Note: the PDK is modified. The flow below ran on IHP SG13G2 with a modified .lib file, in which the cells' delays, pin capacitances and power were randomly rescaled. The results are therefore not those of the original IHP SG13G2. The other PDK files (.lef, .gds, wire RC) are unchanged.

### src/rtl/fifo_pin_sequencer.sv
// rtl/fifo_pin_sequencer.sv - pin synchroniser, request arbiter and status tracker for the FIFO core
module fifo_pin_sequencer #(
    parameter int DEPTH       = 16,
    parameter int AE_THRESH   = 2,
    parameter int AF_THRESH   = 14,
    parameter int SYNC_STAGES = 2
) (
    input  logic                         clk,
    input  logic                         rst,
    input  logic                         wr_pin,
    input  logic                         rd_pin,
    input  logic                         clr_pin,
    output logic                         push,
    output logic                         pop,
    output logic                         rd_valid,
    output logic [$clog2(DEPTH+1)-1:0]   count,
    output logic [7:0]                   status,
    output logic [7:0]                   status_oe
);

    localparam int CNT_W  = $clog2(DEPTH + 1);
    localparam int SET_W  = $clog2(SYNC_STAGES + 1);

    logic [SYNC_STAGES-1:0] wr_sync, rd_sync, clr_sync;
    logic                   wr_s, rd_s, clr_s;
    logic                   wr_prev, rd_prev, clr_prev;
    logic                   wr_edge, rd_edge, clr_edge;
    logic [SET_W-1:0]       settle;
    logic                   wr_pend, rd_pend;
    logic                   empty, full, almost_empty, almost_full;
    logic                   overflow, underflow;

    logic                   push_n, pop_n, wr_take, rd_take, ovf_set, unf_set;
    logic [CNT_W-1:0]       cnt_n;

    assign wr_s  = wr_sync[SYNC_STAGES-1];
    assign rd_s  = rd_sync[SYNC_STAGES-1];
    assign clr_s = clr_sync[SYNC_STAGES-1];

    // Grant decision on the pending flags; the grant itself is registered below.
    always_comb begin
        push_n  = 1'b0;
        pop_n   = 1'b0;
        wr_take = 1'b0;
        rd_take = 1'b0;
        ovf_set = 1'b0;
        unf_set = 1'b0;
        if (wr_pend && rd_pend) begin
            push_n  = 1'b1;
            wr_take = 1'b1;
            // When empty the read waits one cycle for the write it pairs with.
            if (!empty) begin
                pop_n   = 1'b1;
                rd_take = 1'b1;
            end
        end else if (wr_pend) begin
            wr_take = 1'b1;
            if (!full) push_n  = 1'b1;
            else       ovf_set = 1'b1;
        end else if (rd_pend) begin
            rd_take = 1'b1;
            if (!empty) pop_n   = 1'b1;
            else        unf_set = 1'b1;
        end
    end

    always_comb begin
        cnt_n = count;
        if (push_n && !pop_n)      cnt_n = count + CNT_W'(1);
        else if (pop_n && !push_n) cnt_n = count - CNT_W'(1);
    end

    always_ff @(posedge clk) begin
        if (rst) begin
            wr_sync      <= '0;
            rd_sync      <= '0;
            clr_sync     <= '0;
            wr_prev      <= 1'b1;
            rd_prev      <= 1'b1;
            clr_prev     <= 1'b1;
            wr_edge      <= 1'b0;
            rd_edge      <= 1'b0;
            clr_edge     <= 1'b0;
            settle       <= '0;
            wr_pend      <= 1'b0;
            rd_pend      <= 1'b0;
            push         <= 1'b0;
            pop          <= 1'b0;
            rd_valid     <= 1'b0;
            count        <= '0;
            empty        <= 1'b1;
            full         <= 1'b0;
            almost_empty <= 1'b1;
            almost_full  <= 1'b0;
            overflow     <= 1'b0;
            underflow    <= 1'b0;
        end else begin
            wr_sync  <= {wr_sync[SYNC_STAGES-2:0], wr_pin};
            rd_sync  <= {rd_sync[SYNC_STAGES-2:0], rd_pin};
            clr_sync <= {clr_sync[SYNC_STAGES-2:0], clr_pin};

            // Hold the previous values high until the chains carry real pin levels,
            // so a pin held high through reset never looks like a fresh edge.
            if (settle < SET_W'(SYNC_STAGES)) begin
                settle   <= settle + SET_W'(1);
                wr_edge  <= 1'b0;
                rd_edge  <= 1'b0;
                clr_edge <= 1'b0;
            end else begin
                wr_prev  <= wr_s;
                rd_prev  <= rd_s;
                clr_prev <= clr_s;
                wr_edge  <= wr_s & ~wr_prev;
                rd_edge  <= rd_s & ~rd_prev;
                clr_edge <= clr_s & ~clr_prev;
            end

            wr_pend <= (wr_pend & ~wr_take) | wr_edge;
            rd_pend <= (rd_pend & ~rd_take) | rd_edge;

            push     <= push_n;
            pop      <= pop_n;
            rd_valid <= pop;

            count        <= cnt_n;
            empty        <= (cnt_n == CNT_W'(0));
            full         <= (cnt_n == CNT_W'(DEPTH));
            almost_empty <= (cnt_n <= CNT_W'(AE_THRESH));
            almost_full  <= (cnt_n >= CNT_W'(AF_THRESH));

            overflow  <= ovf_set | (overflow  & ~clr_edge);
            underflow <= unf_set | (underflow & ~clr_edge);
        end
    end

    assign status    = {rd_s, wr_s, almost_full, almost_empty, overflow, underflow, full, empty};
    assign status_oe = 8'hFF;

endmodule

### config.mk
export PLATFORM = ihp-sg13g2
export DESIGN_NAME = fifo_pin_sequencer
export DESIGN_NICKNAME = d
export VERILOG_FILES = /design/src/rtl/fifo_pin_sequencer.sv
export SDC_FILE = /design/constraint.sdc
export NUM_CORES = 1
export LEC_CHECK = 0
export BUFFER_PORTS_ARGS = -buffer_cell sg13g2_buf_2
export CAP_MARGIN = 0
export CORE_MARGIN = 22
export CORE_UTILIZATION = 35
export DETAILED_ROUTE_END_ITERATION = 12
export LIB_FILES = /design/modified/sg13g2_stdcell_typ_1p20V_25C.lib
export PLACE_DENSITY = 0.67
export REMOVE_ABC_BUFFERS = 1
export SLEW_MARGIN = 20
export SYNTH_ARGS = -nofsm -noshare
export SYNTH_HDL_FRONTEND = slang
export SYNTH_SLANG_ARGS = --single-unit
### constraint.sdc
create_clock -name clk -period 0.9 [get_ports clk]
set_input_delay 0.18 -clock clk [delete_from_list [all_inputs] [get_ports clk]]
set_output_delay 0.18 -clock clk [all_outputs]
set_load 0.01 [all_outputs]
### ihp-sg13g2_excerpts/config.mk
# From ihp-sg13g2/config.mk (excerpt)
# A value set with ?= is a default, which the design's own settings replace.
export DONT_USE_CELLS += \
sg13g2_lgcp_1 \
sg13g2_sighold \
sg13g2_slgcp_1 \
sg13g2_dfrbp_2
export IO_PLACER_V ?= Metal2
export IO_PLACER_H ?= Metal3
export MIN_ROUTING_LAYER    ?= Metal2
export MAX_ROUTING_LAYER    ?= Metal5
### ihp-sg13g2_excerpts/tech.lef
# From ihp-sg13g2/lef/sg13g2_tech.lef (excerpt)
LAYER Metal2
  TYPE ROUTING ;
  DIRECTION VERTICAL ;
  PITCH 0.48 ;
  WIDTH 0.20 ;
END Metal2
LAYER Metal3
  TYPE ROUTING ;
  DIRECTION HORIZONTAL ;
  PITCH 0.42 ;
  WIDTH 0.20 ;
END Metal3
LAYER Metal4
  TYPE ROUTING ;
  DIRECTION VERTICAL ;
  PITCH 0.48 ;
  WIDTH 0.20 ;
END Metal4
LAYER Metal5
  TYPE ROUTING ;
  DIRECTION HORIZONTAL ;
  PITCH 0.42 ;
  WIDTH 0.20 ;
END Metal5
# From ihp-sg13g2/lef/sg13g2_stdcell.lef (excerpt)
SITE CoreSite
  CLASS CORE ;
  SIZE 0.48 BY 3.78 ;
END CoreSite
### ihp-sg13g2_excerpts/setRC.tcl
# From ihp-sg13g2/setRC.tcl (excerpt)
# kohm/um and pF/um, for estimates until the routed wires are extracted.
set_layer_rc -layer Metal2 -resistance 2.53519E-03 -capacitance 1.69121E-04
set_layer_rc -layer Metal3 -resistance 1.54329E-03 -capacitance 1.82832E-04
set_layer_rc -layer Metal4 -resistance 6.31424E-04 -capacitance 1.66454E-04
set_layer_rc -layer Metal5 -resistance 6.84051E-04 -capacitance 8.57431E-05
set_wire_rc -signal -resistance 2.07259E-03 -capacitance 1.73072E-04
set_wire_rc -clock -resistance 2.48603E-03 -capacitance 1.44812E-04
### ihp-sg13g2_excerpts/modified/cells.lib
/* modified .lib: these are not the original PDK's values */
/* An excerpt, not the whole library; the values are the modified ones that the flow read. Cells:
   for some kinds of gate, the type with the most total area after synthesis of run 1. Some cells of
   the worst setup path after layout of run 1 are included. Delay tables are given for some arcs of
   that path, cut to the rows and columns near its slews and loads. Of an arc's conditions, only
   those that set its delay on the path are kept. Further tables are examples, with their first few
   index points only. Everything else is left out. */
/* /design/modified/sg13g2_stdcell_typ_1p20V_25C.lib (modified) */
library (sg13g2_stdcell_typ_1p20V_25C) {
  delay_model : table_lookup;
  capacitive_load_unit (1,pf);
  leakage_power_unit : "1pW";
  time_unit : "1ns";
  voltage_unit : "1V";
  input_threshold_pct_fall : 50;
  input_threshold_pct_rise : 50;
  nom_voltage : 1.2;
  output_threshold_pct_fall : 50;
  output_threshold_pct_rise : 50;
  slew_lower_threshold_pct_fall : 20;
  slew_lower_threshold_pct_rise : 20;
  slew_upper_threshold_pct_fall : 80;
  slew_upper_threshold_pct_rise : 80;
  power_lut_template (POWER_7x7ds1) {
    variable_1 : input_transition_time;
    variable_2 : total_output_net_capacitance;
  }
  lu_table_template (TIMING_DELAY_7x7ds1) {
    variable_1 : input_net_transition;
    variable_2 : total_output_net_capacitance;
  }
  power_lut_template (passive_POWER_7x1ds1) {
    variable_1 : input_transition_time;
  }
  cell (sg13g2_a221oi_1) {
    area : 14.5152;
    pin (Y) {
      direction : "output";
      function : "!((A1*A2)+(B1*B2)+C1)";
      timing () {
        related_pin : "A1";
        timing_sense : negative_unate;
        timing_type : combinational;
        when : "(A2 * !B1 * !B2 * !C1)";
        cell_fall (TIMING_DELAY_7x7ds1) {
          index_1 ("0.0966, 0.174");
          index_2 ("0.001, 0.0234");
          values ( \
            "0.0804362, 0.178041", \
            "0.102781, 0.213459" \
          );
        }
      }
    }
    pin (A1) {
      direction : "input";
      capacitance : 0.00302588;
    }
    pin (A2) {
      direction : "input";
      capacitance : 0.00306252;
    }
    pin (B1) {
      direction : "input";
      capacitance : 0.00298302;
    }
    pin (B2) {
      direction : "input";
      capacitance : 0.003081;
    }
    pin (C1) {
      direction : "input";
      capacitance : 0.00291302;
    }
  }
  cell (sg13g2_a22oi_1) {
    area : 10.8486;
    cell_leakage_power : 381.879;
    pin (Y) {
      direction : "output";
      function : "!((A1*A2)+(B1*B2))";
      timing () {
        related_pin : "A1";
        timing_sense : negative_unate;
        timing_type : combinational;
        when : "(A2 * B1)";
        cell_rise (TIMING_DELAY_7x7ds1) {
          index_1 ("0.0186, 0.0966, 0.174");
          index_2 ("0.001, 0.0234");
          values ( \
            "0.0497493, 0.170706", \
            "0.0754658, 0.201348", \
            "0.0907585, 0.226853" \
          );
        }
      }
    }
    pin (A1) {
      direction : "input";
      capacitance : 0.00316568;
    }
    pin (A2) {
      direction : "input";
      capacitance : 0.0031576;
    }
    pin (B1) {
      direction : "input";
      capacitance : 0.00309863;
    }
    pin (B2) {
      direction : "input";
      capacitance : 0.0030757;
    }
  }
  cell (sg13g2_and2_2) {
    area : 10.8864;
    pin (X) {
      direction : "output";
      function : "(A*B)";
      timing () {
        related_pin : "B";
        timing_sense : positive_unate;
        timing_type : combinational;
        cell_fall (TIMING_DELAY_7x7ds1) {
          index_1 ("0.0186, 0.0966");
          index_2 ("0.001, 0.0468");
          values ( \
            "0.0834366, 0.155872", \
            "0.127844, 0.201251" \
          );
        }
      }
    }
    pin (A) {
      direction : "input";
      capacitance : 0.00304637;
    }
    pin (B) {
      direction : "input";
      capacitance : 0.00306386;
    }
  }
  cell (sg13g2_and3_1) {
    area : 12.7008;
    cell_leakage_power : 334.389;
    pin (X) {
      direction : "output";
      function : "(A*B*C)";
    }
    pin (A) {
      direction : "input";
      capacitance : 0.00304286;
    }
    pin (B) {
      direction : "input";
      capacitance : 0.00301729;
    }
    pin (C) {
      direction : "input";
      capacitance : 0.00302698;
    }
  }
  cell (sg13g2_buf_1) {
    area : 7.2576;
    cell_leakage_power : 197.467;
    pin (X) {
      direction : "output";
      function : "A";
      timing () {
        related_pin : "A";
        timing_sense : positive_unate;
        timing_type : combinational;
        cell_rise (TIMING_DELAY_7x7ds1) {
          index_1 ("0.0186, 0.0966, 0.174");
          index_2 ("0.001, 0.0234");
          values ( \
            "0.0412517, 0.0957114", \
            "0.0688687, 0.123859", \
            "0.086144, 0.141747" \
          );
        }
      }
      internal_power () {
        related_pin : "A";
        rise_power (POWER_7x7ds1) {
          index_1 ("0.0186, 0.0966, 0.174");
          index_2 ("0.001, 0.0234");
          values ( \
            "0.005943, 0.0063694", \
            "0.00566077, 0.00601027", \
            "0.00570028, 0.00595667" \
          );
        }
      }
    }
    pin (A) {
      direction : "input";
      capacitance : 0.00210495;
    }
  }
  cell (sg13g2_dfrbpq_1) {
    area : 48.9888;
    cell_leakage_power : 775.984;
    pin (Q) {
      direction : "output";
      function : "IQ";
    }
    pin (CLK) {
      direction : "input";
      capacitance : 0.00249271;
      internal_power () {
        rise_power (passive_POWER_7x1ds1) {
          index_1 ("0.0186, 0.0966");
          values ( \
            "0.0133666, 0.0128992" \
          );
        }
      }
    }
    pin (D) {
      direction : "input";
      capacitance : 0.00127766;
    }
    pin (RESET_B) {
      direction : "input";
      capacitance : 0.00457799;
    }
    ff (IQ,IQN) {
      clear : "RESET_B'";
      clocked_on : "CLK";
      next_state : "D";
    }
  }
  cell (sg13g2_dfrbpq_2) {
    area : 50.8032;
    pin (Q) {
      direction : "output";
      function : "IQ";
      timing () {
        related_pin : "CLK";
        timing_sense : non_unate;
        timing_type : rising_edge;
        cell_fall (TIMING_DELAY_7x7ds1) {
          index_1 ("0.0186, 0.0966");
          index_2 ("0.001, 0.0468");
          values ( \
            "0.150116, 0.206252", \
            "0.183936, 0.240007" \
          );
        }
      }
    }
    pin (CLK) {
      direction : "input";
      capacitance : 0.00250115;
    }
    pin (D) {
      direction : "input";
      capacitance : 0.00128095;
    }
    pin (RESET_B) {
      direction : "input";
      capacitance : 0.00461765;
    }
    ff (IQ,IQN) {
      clear : "RESET_B'";
      clocked_on : "CLK";
      next_state : "D";
    }
  }
  cell (sg13g2_inv_1) {
    area : 5.4432;
    cell_leakage_power : 144.907;
    pin (Y) {
      direction : "output";
      function : "!(A)";
      timing () {
        related_pin : "A";
        timing_sense : negative_unate;
        timing_type : combinational;
        cell_rise (TIMING_DELAY_7x7ds1) {
          index_1 ("0.0186, 0.0966");
          index_2 ("0.001, 0.0234");
          values ( \
            "0.0152179, 0.0628237", \
            "0.0294767, 0.0942605" \
          );
        }
      }
    }
    pin (A) {
      direction : "input";
      capacitance : 0.00321154;
    }
  }
  cell (sg13g2_mux2_1) {
    area : 18.144;
    cell_leakage_power : 566.58;
    pin (X) {
      direction : "output";
      function : "(!S*A0)+(S*A1)";
      timing () {
        related_pin : "A0";
        timing_sense : positive_unate;
        timing_type : combinational;
        cell_rise (TIMING_DELAY_7x7ds1) {
          index_1 ("0.0186, 0.0966");
          index_2 ("0.001, 0.0234, 0.039");
          values ( \
            "0.0583219, 0.110455, 0.143224", \
            "0.0845385, 0.136917, 0.169757" \
          );
        }
      }
    }
    pin (A0) {
      direction : "input";
      capacitance : 0.00269713;
    }
    pin (A1) {
      direction : "input";
      capacitance : 0.00279807;
    }
    pin (S) {
      direction : "input";
      capacitance : 0.0048988;
    }
  }
  cell (sg13g2_nand3_1) {
    area : 9.072;
    cell_leakage_power : 130.777;
    pin (Y) {
      direction : "output";
      function : "!(A*B*C)";
      timing () {
        related_pin : "A";
        timing_sense : negative_unate;
        timing_type : combinational;
        cell_rise (TIMING_DELAY_7x7ds1) {
          index_1 ("0.0186, 0.0966, 0.174");
          index_2 ("0.001, 0.0234");
          values ( \
            "0.0210073, 0.0732975", \
            "0.0404212, 0.108542", \
            "0.0500548, 0.136549" \
          );
        }
      }
    }
    pin (A) {
      direction : "input";
      capacitance : 0.00305256;
    }
    pin (B) {
      direction : "input";
      capacitance : 0.00319006;
    }
    pin (C) {
      direction : "input";
      capacitance : 0.00315792;
    }
  }
  cell (sg13g2_nor2_1) {
    area : 7.2576;
    cell_leakage_power : 107.801;
    pin (Y) {
      direction : "output";
      function : "!(A+B)";
      timing () {
        related_pin : "A";
        timing_sense : negative_unate;
        timing_type : combinational;
        cell_rise (TIMING_DELAY_7x7ds1) {
          index_1 ("0.0186, 0.0966");
          index_2 ("0.001, 0.0234, 0.039");
          values ( \
            "0.0281051, 0.115854, 0.176006", \
            "0.0439591, 0.136707, 0.197061" \
          );
        }
      }
      internal_power () {
        related_pin : "B";
        rise_power (POWER_7x7ds1) {
          index_1 ("0.0186, 0.0966, 0.174");
          index_2 ("0.001, 0.0234, 0.039");
          values ( \
            "0.00244761, 0.00290542, 0.00290816", \
            "0.00235621, 0.00262787, 0.00266679", \
            "0.00252505, 0.00260363, 0.0026245" \
          );
        }
      }
    }
    pin (A) {
      direction : "input";
      capacitance : 0.00364882;
    }
    pin (B) {
      direction : "input";
      capacitance : 0.00350287;
    }
  }
  cell (sg13g2_o21ai_1) {
    area : 9.072;
    cell_leakage_power : 310.268;
    pin (Y) {
      direction : "output";
      function : "!((A1+A2)*B1)";
      timing () {
        related_pin : "A1";
        timing_sense : negative_unate;
        timing_type : combinational;
        cell_rise (TIMING_DELAY_7x7ds1) {
          index_1 ("0.0186, 0.0966, 0.174");
          index_2 ("0.001, 0.0234, 0.039");
          values ( \
            "0.0401049, 0.134176, 0.19859", \
            "0.057209, 0.153619, 0.218203", \
            "0.0683304, 0.170259, 0.235079" \
          );
        }
      }
    }
    pin (A1) {
      direction : "input";
      capacitance : 0.00306811;
    }
    pin (A2) {
      direction : "input";
      capacitance : 0.00303995;
    }
    pin (B1) {
      direction : "input";
      capacitance : 0.00292076;
    }
  }
  cell (sg13g2_or2_1) {
    area : 9.072;
    cell_leakage_power : 190.726;
    pin (X) {
      direction : "output";
      function : "(A+B)";
      timing () {
        related_pin : "A";
        timing_sense : positive_unate;
        timing_type : combinational;
        cell_fall (TIMING_DELAY_7x7ds1) {
          index_1 ("0.0186, 0.0966");
          index_2 ("0.001, 0.0234");
          values ( \
            "0.098292, 0.166819", \
            "0.129413, 0.198811" \
          );
        }
      }
    }
    pin (A) {
      direction : "input";
      capacitance : 0.00239469;
    }
    pin (B) {
      direction : "input";
      capacitance : 0.00222821;
    }
  }
  cell (sg13g2_or3_2) {
    area : 14.5152;
    pin (X) {
      direction : "output";
      function : "(A+B+C)";
      timing () {
        related_pin : "A";
        timing_sense : positive_unate;
        timing_type : combinational;
        cell_fall (TIMING_DELAY_7x7ds1) {
          index_1 ("0.0186, 0.0966");
          index_2 ("0.001, 0.0468");
          values ( \
            "0.177134, 0.273295", \
            "0.206046, 0.302832" \
          );
        }
      }
    }
    pin (A) {
      direction : "input";
      capacitance : 0.00250812;
    }
    pin (B) {
      direction : "input";
      capacitance : 0.00244589;
    }
    pin (C) {
      direction : "input";
      capacitance : 0.00232481;
    }
  }
  cell (sg13g2_tiehi) {
    area : 7.2576;
    cell_leakage_power : 130.068;
    pin (L_HI) {
      direction : "output";
      function : "1";
    }
  }
  cell (sg13g2_xnor2_1) {
    area : 14.5152;
    cell_leakage_power : 514.185;
    pin (Y) {
      direction : "output";
      function : "!(A^B)";
      timing () {
        related_pin : "A";
        timing_sense : non_unate;
        timing_type : combinational;
        cell_rise (TIMING_DELAY_7x7ds1) {
          index_1 ("0.0186, 0.0966");
          index_2 ("0.001, 0.0234, 0.039");
          values ( \
            "0.0435169, 0.149132, 0.221078", \
            "0.0655502, 0.174866, 0.247103" \
          );
        }
      }
    }
    pin (A) {
      direction : "input";
      capacitance : 0.00702724;
    }
    pin (B) {
      direction : "input";
      capacitance : 0.00636039;
    }
  }
}
# results with the modified .lib
# ---- Word-level counts from Yosys, hierarchy flattened
# Index checks and enable logic that the tools add are counted.
dict set report op_classes {
  mux 21
  n_lt_le_gt_ge 3
  n_reduce_logical 7
  n_mul 0
  n_eq_ne 1
  addsub 3
  shifts 0
  div_mod_pow 0
  bitwise 17
}
# cell n
set op_table {}
lappend op_table {{2-to-1 mux 1 bit} 19}
lappend op_table {{2-to-1 mux 5 bit} 2}
lappend op_table {{bitwise AND 1 bit} 7}
lappend op_table {{inverter 1 bit} 6}
lappend op_table {{adder 5 x 1 -> 5 bit, second input constant} 1}
lappend op_table {{== test 5 bit, second input constant} 1}
lappend op_table {{>= comparator 5 x 4 -> 1 bit, second input constant} 1}
lappend op_table {{<= comparator 5 x 2 -> 1 bit, second input constant} 1}
lappend op_table {{zero test 5 bit} 1}
lappend op_table {{subtractor 5 x 1 -> 5 bit, second input constant} 1}
lappend op_table {{OR 1 bit} 4}
lappend op_table {{logical AND 1 bit} 3}
lappend op_table {{adder 2 x 1 -> 2 bit, second input constant} 1}
lappend op_table {{zero test 1 bit} 2}
lappend op_table {{< comparator 2 bit, second input constant} 1}
lappend op_table {{OR reduction 2 bit} 1}
dict set report totals {
  in_bits 5
  ram_bits 0
  output_inout_bits 24
  romBits 0
  word_cells 74
  regBits 30
  latchBits 0
  mem_count 0
}

# ---- Depth between registers and ports, before layout
# Gate-level depths: netlist of run 1.
dict set report depth {
  ltp_word 8
  ltp_mapped 8
  depth_no_buf 6
}

# ---- Worst setup path after synthesis of run 1
# No wires, ideal clock.
dict set report synth_path {
  kind {register to register}
  start {register count[1]}
  end {register empty}
  n_path_buf 0
  path_stages_with_launch 6
  synth_period_minus_slack_ps 989
  setup_time_ps 122
  t_arrival_ps 867
  required_time_ps 778
  setup_slack_ps -89
  cell_sequence {dfrbpq_1 > and2_2 > and4_1 > or2_2 > a22oi_1 > a221oi_1}
}
dict set report synth_between {
  elab_chain_len 4
  word_cells_on_any_way 5
  classes_between {add/sub (2); mux (2); reduce/logical (1)}
}
# item line_no
set synth_lines {}
lappend synth_lines {{start, declared} 16} ;# output logic [$clog2(DEPTH+1)-1:0] count,
lappend synth_lines {{start signal, assigned} 125} ;# count <= cnt_n;
lappend synth_lines {{subtractor 5 x 1 -> 5 bit} 70} ;# else if (pop_n && !push_n) cnt_n = count - CNT_W'(1);
lappend synth_lines {{2-to-1 mux 5 bit} 70}
lappend synth_lines {{2-to-1 mux 5 bit (*)} 69} ;# if (push_n && !pop_n) cnt_n = count + CNT_W'(1);
lappend synth_lines {{zero test 5 bit (*)} 126} ;# empty <= (cnt_n == CNT_W'(0));
lappend synth_lines {{end signal, assigned} 126}
lappend synth_lines {{end, declared} 30} ;# logic empty, full, almost_empty, almost_full;
# Every way passes the cells marked *; elsewhere a longest branch is shown, timed or not.
# A chain may end at the register's enable or synchronous reset.

# ---- Final worst setup path of run 1
# Ends and elaborated chain as after synthesis.

# ---- The excerpt's cells in the synthesized netlist of run 1
# lib_cell n total_area_um2
set synth_cells_by_type {}
lappend synth_cells_by_type {dfrbpq_1 30 1469.7}
lappend synth_cells_by_type {buf_1 19 137.9}
lappend synth_cells_by_type {nor2_1 14 101.6}
lappend synth_cells_by_type {mux2_1 5 90.7}
lappend synth_cells_by_type {nand3_1 7 63.5}
lappend synth_cells_by_type {inv_1 11 59.9}
lappend synth_cells_by_type {a22oi_1 5 54.2}
lappend synth_cells_by_type {and3_1 3 38.1}
lappend synth_cells_by_type {xnor2_1 2 29.0}
lappend synth_cells_by_type {and2_2 2 21.8}
lappend synth_cells_by_type {o21ai_1 2 18.1}
lappend synth_cells_by_type {or2_1 2 18.1}
lappend synth_cells_by_type {a221oi_1 1 14.5}
lappend synth_cells_by_type {or3_2 1 14.5}
lappend synth_cells_by_type {tiehi 1 7.3}
lappend synth_cells_by_type {{other types (17)} 56 636.9}
lappend synth_cells_by_type {total 161 2775.8}

# ---- Slew, load and delay along the final worst setup path of run 1
# Loads are pin plus wire capacitance. Wire resistance can move a delay away from a plain table lookup.
dict set report layout_path_start {
  kind {register to register}
  launch_clock_arrival_ns 0.1696
}
# lib_cell pins edge_in_out wire_delay_in_ns input_slew_ns output_load_pF cell_delay_ns
set layout_path_arcs {}
lappend layout_path_arcs {dfrbpq_2 {CLK -> Q} {rise -> fall} 0.0000 0.0292 0.0110 0.1669}
lappend layout_path_arcs {or3_2 {A -> X} {fall -> fall} 0.0001 0.0274 0.0147 0.2092}
lappend layout_path_arcs {or2_1 {A -> X} {fall -> fall} 0.0001 0.0607 0.0091 0.1401}
lappend layout_path_arcs {and2_2 {B -> X} {fall -> fall} 0.0001 0.0476 0.0084 0.1117}
lappend layout_path_arcs {a22oi_1 {A1 -> Y} {fall -> rise} 0.0000 0.0335 0.0079 0.0922}
lappend layout_path_arcs {a221oi_1 {A1 -> Y} {rise -> fall} 0.0001 0.1017 0.0027 0.0894}
dict set report layout_capture {
  t_arrival_ns 0.9796
  required_time_ns 0.9507
  setup_slack_ns -0.0289
}

# results with the modified .lib
==> results of run 1 <==
## cell type report
class / instances / share of cell area
flip-flops and latches: 30 / 0.4370
inverters: 11 / 0.01776
clock buffers: 11 / 0.04413
tie cells: 38 / 0.08181
repair buffers: 53 / 0.1286
multi-input cells: 96 / 0.2906
## power by group through the flow
stage | combinational [mW] | clock (mW) | sequential (mW)
finish | 0.103 | 0.719 | 2.25
global route | 0.118 | 0.806 | 2.25
CTS | 0.101 | 0.756 | 2.25
detailed placement | 0.101 | 0 | 2.26
global placement | 0.0997 | 0 | 2.26
floorplan | 0.0628 | 0 | 2.27
## registers in the layout, indices dropped and copies added, names as in the netlist, 2 cells and up
register / cells
clr_sync: 2
rd_sync: 2
wr_sync: 2
count: 5
settle: 2
## what timing repair did
item / in CTS / in global routing
resized for setup: 3 / 3
pin swaps: 2 / 8
setup endpoints to repair: 2 / 6
setup buffers: 2 / 2
## how the worst max path moves through the flow
stage | start | end | cells after the start
after floorplan | wr_pend$_SDFF_PP0_ | empty$_SDFF_PP1_ | 5
after global placement | count[1]$_SDFF_PP0_ | empty$_SDFF_PP1_ | 5
after detailed placement | count[1]$_SDFF_PP0_ | empty$_SDFF_PP1_ | 5
after CTS | count[0]$_SDFF_PP0_ | empty$_SDFF_PP1_ | 5
after global routing | count[1]$_SDFF_PP0_ | empty$_SDFF_PP1_ | 5
final | count[1]$_SDFF_PP0_ | empty$_SDFF_PP1_ | 5
## routing by layer
metal,vias up,global-route usage
Metal3,20,0.06174
Metal4,0,0
Metal5,-,0
Metal2,475,0.08531
Metal1,655,-
## worst max-delay path: cells and delay by family, from the launching register on
kind | cells | cell delay, ps
and+or+nand+nor | 3 | 460
DFF | 1 | 170
AOI/OAI and AO/OA | 2 | 180
## through the flow
stage / setup TNS (ps) / area [um^2] / utilization / instances / setup WS (ps)
finish: -48.85 / 3371 / 0.4367 / 239 / -28.88
detailed placement: -33.47 / 3177 / 0.4115 / 224 / -33.47
floorplan: -268.7 / 2778 / - / 175 / -131.0
global placement: 0 / 3177 / 0.4115 / 224 / 3.454
CTS: -6.170 / 3351 / 0.4341 / 237 / -6.170
global route: -204.9 / 3371 / 0.4367 / 239 / -60.47
## cell usage after synthesis (3+ instances only)
master	count
dfrbpq_1	30
buf_1	19
nor2_1	14
inv_1	11
nor2b_1	11
nor3_1	10
nand2_1	7
nand3_1	7
a22oi_1	5
mux2_1	5
and2_1	4
nand2b_1	4
a21oi_1	3
and3_1	3
nand4_1	3
## cell usage in the layout (no fill, tap or decap), drive strengths merged, types with 5 or more instances in the layout
master / netlist / routed
a22oi: 5 / 5
and2: 6 / 6
buf: 23 / 64
dfrbpq: 30 / 30
inv: 11 / 11
mux2: 5 / 5
nand2: 7 / 7
nand2b: 6 / 6
nand3: 7 / 7
nor2: 14 / 14
nor2b: 11 / 11
nor3: 10 / 10
tiehi: 1 / 38
## cells by family after synthesis
logic type / count (synthesis) / synth area share
other: 1 / 0.002615
buffers and inverters: 34 / 0.1177
AOI/OAI and AO/OA: 13 / 0.05026
and+or+nand+nor: 74 / 0.2464
muxes: 5 / 0.03268
xor gates and xnor gates: 4 / 0.02092
DFF: 30 / 0.5294
==> impl_metrics.ini, run 1 <==
[critical_path]
path_max_fanout = 3
r2r_cells = 5
worstSetupPathType = reg -> reg
rr_startpoint = count[1]$_SDFF_PP0_
crit_chain = or3_2, or2_1, and2_2, a22oi_1, a221oi_1
cp.required_ps = 950
regToRegSetupSlack_ps = -30
rr_endpoint = empty$_SDFF_PP1_
cp-start-kind = register
arrival_ps = 980
slowest_delay_ps = 210
cpMaxStageDelayCell = or3_2
end_kind = register

[timing]
slew_violations = 0
grt_setup_unrepaired = yes
hold_violations = 0
slew_headroom = 0.9454
fin_crit_sh = 1.032
fmax_mhz = 1077
skew_ps = 5.811
drv_fanout = 0
fin_ws_ps = -28.88
worst_slew_pin_slew_ps = 136.9
layout_min_cycle_time_ps = 928.9
finalSetupViolCount = 3
fin_hold_ws_ps = 124.7

[finish]
drive_above_1_share = 0.1841
fill_cells = 475
multi_input_area_um2 = 979.8
antenna_cells = 0
final_nets = 244
regArea_mm2 = 0.001473
syn_to_final_growth_pct = 21.44

[placed_design]
portBuffers = 20
hpwl_um = 3362
place_congestion = 0.4990

[synth]
yosys_warnings = 1
synth_top_cell_by_area = dfrbpq_1
synth.distinct_cells = 32
netlist_instances = 161
synth_flop_cell = dfrbpq_1
synth_area_leaders = dfrbpq_1, buf_1, nor2_1
ys_ff_latch = 30
synth.avg_cell_area_um2 = 17.24
synth_top_area_share = 0.5294
synthesis.area_mm2 = 0.002776
seq_area_frac_synth = 0.5294

[detailed_routing]
postRouteWirelength_um = 4376
top_layer = Metal4
wl_metal4_um = 115
ant_nets = 0
vias = 1150
wl_per_cell_um = 18.31
drc = 0
vias_per_cell = 4.812
wl_metal3_um = 1962
wl_metal2_um = 2299
first_pass_iters = 4
drt_iter0_markers = 48

[clock_network]
numCtsBuffers = 9
hold_buffers = 0
path_clk_slew_ps = 30
cts_max_level = 3
cts_tree = done
clk_latency_ps = 170
clockRootBuffer = buf_4
clock-sinks = 30
clk_path_buf_depth = 2

[grt]
grt_pass1_vias = 1173
track_usage = 0.03608
antenna_found_initial = 0
grt_start_max_net_pins = 9
grt-ovfl-total = 0
grt_first_pass_wirelength_um = 6854

[power_and_ir_drop]
p_switching_mw = 0.3745
p_per_area_mw_per_mm2 = 910.0
p_leak_nw = 619.0
pwr-share-clk = 0.234
finalPower_mw = 3.068
vdd_ir_drop_max_mv = 4.256
switching_share = 0.1221
seq_power_share = 0.732
internal-power_mw = 2.693
p_comb_frac = 0.033

[floorplanning]
design.portCount = 29
die_x_um = 133.1
core_area_mm2 = 0.007720
dieArea_mm2 = 0.01771
start_util = 0.3596
nWellTaps = 0
fp-row-count = 23
die_height_um = 133.1

[outcome]
violations = negative setup slack
status = finished, violations left

[job]
maxCapViolations = 0

[hold_path]
holdPathStages = 2
min_from = rd_pin
hold_end = rd_sync[0]$_SDFF_PP0_
min_path_type = in -> reg
Power figures use the tool's default switching activity.
==> run 2, diff against run 1 <==
--- a/config.mk
+++ b/config.mk
@@ -7,9 +7,11 @@
 export LEC_CHECK = 0
 export BUFFER_PORTS_ARGS = -buffer_cell sg13g2_buf_2
 export CAP_MARGIN = 0
+export CORE_ASPECT_RATIO = 1.25
 export CORE_MARGIN = 22
 export CORE_UTILIZATION = 35
 export DETAILED_ROUTE_END_ITERATION = 12
+export GPL_TIMING_DRIVEN = 0
 export LIB_FILES = /design/modified/sg13g2_stdcell_typ_1p20V_25C.lib
 export PLACE_DENSITY = 0.67
 export REMOVE_ABC_BUFFERS = 1
# results with the modified .lib
==> impl_metrics.ini, run 2 (synthesized netlist as in run 1, its figures left out) <==
[outcome]
violations = negative setup slack
status = finished, violations left

[power_and_ir_drop]
internal-power_mw = 2.694
vdd_ir_drop_max_mv = 5.422
p_comb_frac = 0.035
p_leak_nw = 620.1
pwr-share-clk = 0.233
seq_power_share = 0.732
p_per_area_mw_per_mm2 = 887.2
p_switching_mw = 0.3721
switching_share = 0.1213

[floorplanning]
dieArea_mm2 = 0.01775
design.portCount = 29
fp-row-count = 26
core_area_mm2 = 0.007784
start_util = 0.3566
nWellTaps = 0
die_x_um = 123.7
die_height_um = 143.6

[hold_path]
min_path_type = in -> reg
min_from = wr_pin

[grt]
grt_pass1_vias = 1218
grt_start_max_net_pins = 9
track_usage = 0.03783
grt_first_pass_wirelength_um = 7084
grt-ovfl-total = 0
antenna_found_initial = 0

[finish]
finalNonFillerCells = 237
largest_register = count
mostFrequentLayoutCell = tiehi
antenna_cells = 0
drive_above_1_share = 0.2321
final_cell_mix = tiehi, buf_2, dfrbpq_1
fill_cells = 486
syn_to_final_growth_pct = 24.51
largest_reg_flops = 5
final_nets = 242

[detailed_routing]
postRouteWirelength_um = 4562
vias = 1212
ant_nets = 0
drc = 0
wl_per_cell_um = 19.25
drt_iter0_markers = 53
first_pass_iters = 4
vias_per_cell = 5.114

[clock_network]
numCtsBuffers = 9
hold_buffers = 0
clockRootBuffer = buf_4
path_clk_slew_ps = 30
clk_path_buf_depth = 2
cts_max_level = 3
cts_tree = done
clk_latency_ps = 170
clock-sinks = 30

[timing]
fmax_mhz = 1000
fin_ws_ps = -99.76
worst_slew_pin_slew_ps = 147.5
layout_min_cycle_time_ps = 999.8
fin_hold_ws_ps = 122.1
hold_violations = 0
slew_headroom = 0.9412
slew_violations = 0
grt_setup_unrepaired = yes
skew_ps = 2.013
finalSetupViolCount = 5
fin_crit_sh = 1.111
drv_fanout = 0

[placed_design]
dp.cells = 206
hpwl_um = 3126
place_congestion = 0.4938
portBuffers = 20

[job]
maxCapViolations = 0

[critical_path]
cp.required_ps = 970
cp-start-kind = register
arrival_ps = 1070
rr_startpoint = count[0]$_SDFF_PP0_
crit_start = count[0]$_SDFF_PP0_
end_kind = register
path_max_fanout = 4
worstSetupPathType = reg -> reg
## run 2: power by group through the flow
stage	logic (mW)	registers [mW]	clock network, mW
5_1_grt	0.126	2.25	0.804
2_1_floorplan	0.0628	2.27	0
4_1_cts	0.106	2.24	0.745
3_3_place_gp	0.0879	2.27	0
6_report	0.107	2.25	0.714
3_5_place_dp	0.104	2.26	0
## run 2: critical path, cell delays in order (launching register included)
cell,delay [ps]
dfrbpq_2,170
buf_8,60
or3_2,190
or2_1,130
and2_2,120
a22oi_1,110
buf_1,90
nor3_2,20
## run 2: cell type report
type,count,area [um^2],share of cell area
flip-flops and latches,30,1481,0.4283
clock buffers,11,148.8,0.04304
tie cells,38,275.8,0.07979
inverters,11,59.88,0.01732
multi-input cells,96,990.7,0.2866
repair buffers,51,500.8,0.1449
## run 2: final timing paths
check | depth (start not counted) | slack (ps) | to
min | 2 | 120 | wr_sync[0]$_SDFF_PP0_
max | 7 | -100 | full$_SDFF_PP0_
max reg2reg | 7 | -100 | full$_SDFF_PP0_
min reg2reg | 1 | 220 | wr_sync[1]$_SDFF_PP0_
## run 2: metrics by stage
step	utilization	cell area (um^2)	setup WS (ps)	power, mW	setup TNS [ps]
after detailed placement	0.3904	3039	-412.8	2.366	-2679
after global placement	0.3802	2959	-282.3	2.356	-1234
final	0.4441	3456	-99.76	3.067	-344.4
after global routing	0.4441	3456	-150.0	3.177	-627.0
after floorplan	-	2778	-131.0	2.328	-268.7
after CTS	0.4326	3368	-83.94	3.096	-306.5
## run 2: layer usage
metal / vias to the layer above / routed length, um / track usage
Metal5: - / 0 / 0
Metal1: 655 / - / -
Metal3: 48 / 1876 / 0.05440
Metal4: 0 / 308 / 0.002220
Metal2: 509 / 2377 / 0.1024
## run 2: what timing repair did
item / in CTS / in global routing
gates resized for setup: 20 / 8
setup endpoints to repair: 8 / 7
setup buffers: 14 / 10
pin swaps: 7 / 7
==> run 3, diff against run 2 <==
--- a/config.mk
+++ b/config.mk
@@ -7,13 +7,15 @@
 export LEC_CHECK = 0
 export BUFFER_PORTS_ARGS = -buffer_cell sg13g2_buf_2
 export CAP_MARGIN = 0
+export CELL_PAD_IN_SITES_DETAIL_PLACEMENT = 0
+export CELL_PAD_IN_SITES_GLOBAL_PLACEMENT = 1
 export CORE_ASPECT_RATIO = 1.25
 export CORE_MARGIN = 22
 export CORE_UTILIZATION = 35
 export DETAILED_ROUTE_END_ITERATION = 12
 export GPL_TIMING_DRIVEN = 0
 export LIB_FILES = /design/modified/sg13g2_stdcell_typ_1p20V_25C.lib
-export PLACE_DENSITY = 0.67
+export PLACE_DENSITY = 0.76
 export REMOVE_ABC_BUFFERS = 1
 export SLEW_MARGIN = 20
 export SYNTH_ARGS = -nofsm -noshare
==> constraint.sdc (replaced) <==
create_clock -name clk -period 1.25 [get_ports clk]
set_input_delay 0.25 -clock clk [delete_from_list [all_inputs] [get_ports clk]]
set_output_delay 0.25 -clock clk [all_outputs]
set_load 0.01 [all_outputs]
# results with the modified .lib
==> impl_metrics.ini, run 3 (synthesized netlist as in run 1, its figures left out) <==
[critical_path]
cp-start-kind = register
end_kind = register
arrival_ps = 1180
path_max_fanout = 8
r2r_cells = 6
worstSetupPathType = reg -> reg
cp.required_ps = 1300

[finish]
syn_to_final_growth_pct = 15.03
largest_register = count
mostFrequentLayoutCell = tiehi
final_cell_mix = tiehi, dfrbpq_1, buf_2
drive_above_1_share = 0.1843
largest_reg_flops = 5
antenna_cells = 0
final_nets = 222

[clock_network]
cts_max_level = 3
clk_path_buf_depth = 2
numCtsBuffers = 9
clock-sinks = 30
clockRootBuffer = buf_4
clk_latency_ps = 170
cts_tree = done
path_clk_slew_ps = 30

[power_and_ir_drop]
internal-power_mw = 1.938
seq_power_share = 0.729
pwr-share-clk = 0.236
vdd_ir_drop_max_mv = 4.665
switching_share = 0.1252
finalPower_mw = 2.217
p_per_area_mw_per_mm2 = 694.2
p_comb_frac = 0.035
p_switching_mw = 0.2776
p_leak_nw = 641.5

[floorplanning]
nWellTaps = 0
die_height_um = 143.6
fp-row-count = 26
design.portCount = 29
core_area_mm2 = 0.007784
dieArea_mm2 = 0.01775
start_util = 0.3566
die_x_um = 123.7

[timing]
fmax_mhz = 883.9
fin_ws_ps = 118.6
drv_fanout = 0
skew_ps = 2.237
layout_min_cycle_time_ps = 1131
slew_headroom = 0.9330
finalSetupViolCount = 0
grt_setup_unrepaired = no
hold_violations = 0
worst_slew_pin_slew_ps = 168.1
fin_hold_ws_ps = 190.7
fin_crit_sh = 0.9051
slew_violations = 0

[hold_path]
min_path_type = in -> reg
holdPathStages = 2

[placed_design]
hpwl_um = 3328
place_ws_ps = -83.17
portBuffers = 20
place_congestion = 0.5069

[detailed_routing]
vias = 1107
wl_per_cell_um = 19.94
postRouteWirelength_um = 4327
vias_per_cell = 5.101
drc = 0
ant_nets = 0
wl_metal4_um = 172
wl_metal3_um = 1879
wl_metal2_um = 2275
top_layer = Metal4
first_pass_iters = 4
drt_iter0_markers = 36

[grt]
grt-ovfl-total = 0
grt_start_max_net_pins = 9
antenna_found_initial = 0
grt_first_pass_wirelength_um = 7099
grt_pass1_vias = 1173
track_usage = 0.03824

[outcome]
status = completed

[job]
maxCapViolations = 0
==> run 3: stage by stage <==
stage                     utilization  area [um^2]  TNS (ps)  std cells
final                          0.4103         3193         0        217
after global routing           0.4103         3193         0        217
after CTS                      0.4107         3197         0        218
after detailed placement       0.3914         3046    -88.14        207
after global placement         0.3802         2959         0        195
after floorplan                     -         2778         0        175
==> run 3: critical path, stage by stage, from the launching register on <==
cell and delay, ps:
dfrbpq_2 200, buf_2 110, and2_2 150, and4_1 210, or2_2 120, a22oi_1 80
a221oi_1 150
==> run 3: timing repair <==
item / 4_1_cts / 5_1_grt
pin swaps: 0 / 0
setup buffers: 0 / 0
endpoints found under the setup margin: 1 / 1
hold buffers: 0 / 0
resized for setup: 1 / 2
==> run 3: worst paths after layout <==
kind,startpoint,end,slack (ps)
setup / recovery,wr_pend$_SDFF_PP0_,empty$_SDFF_PP1_,120
hold / removal,rd_pin,rd_sync[0]$_SDFF_PP0_,190
setup reg to reg,wr_pend$_SDFF_PP0_,empty$_SDFF_PP1_,120
hold reg to reg,wr_edge$_SDFF_PP0_,wr_pend$_SDFF_PP0_,220
==> run 3: layout make-up <==
class / instances / area [um^2]
Fill cell: 507 / 4590
Sequential cell: 30 / 1471
Multi-Input combinational cell: 96 / 972.5
Tie cell: 38 / 275.8
Timing Repair Buffer: 31 / 264.9
Clock buffer: 11 / 148.8
Inverter: 11 / 59.88
==> run 3: per-layer routing <==
layer   track usage  vias up
Metal2       0.1038      462
Metal1            -      610
Metal3      0.05638       35
Metal5            0        -
Metal4            0        0
==> run 3: power by group through the flow <==
stage               Clock [mW]  Combinational [mW]  Sequential, mW
floorplan                    0              0.0452            1.63
global placement             0              0.0633            1.63
detailed placement           0              0.0770            1.63
CTS                      0.546              0.0774            1.62
global route             0.589              0.0913            1.62
finish                   0.522              0.0787            1.62
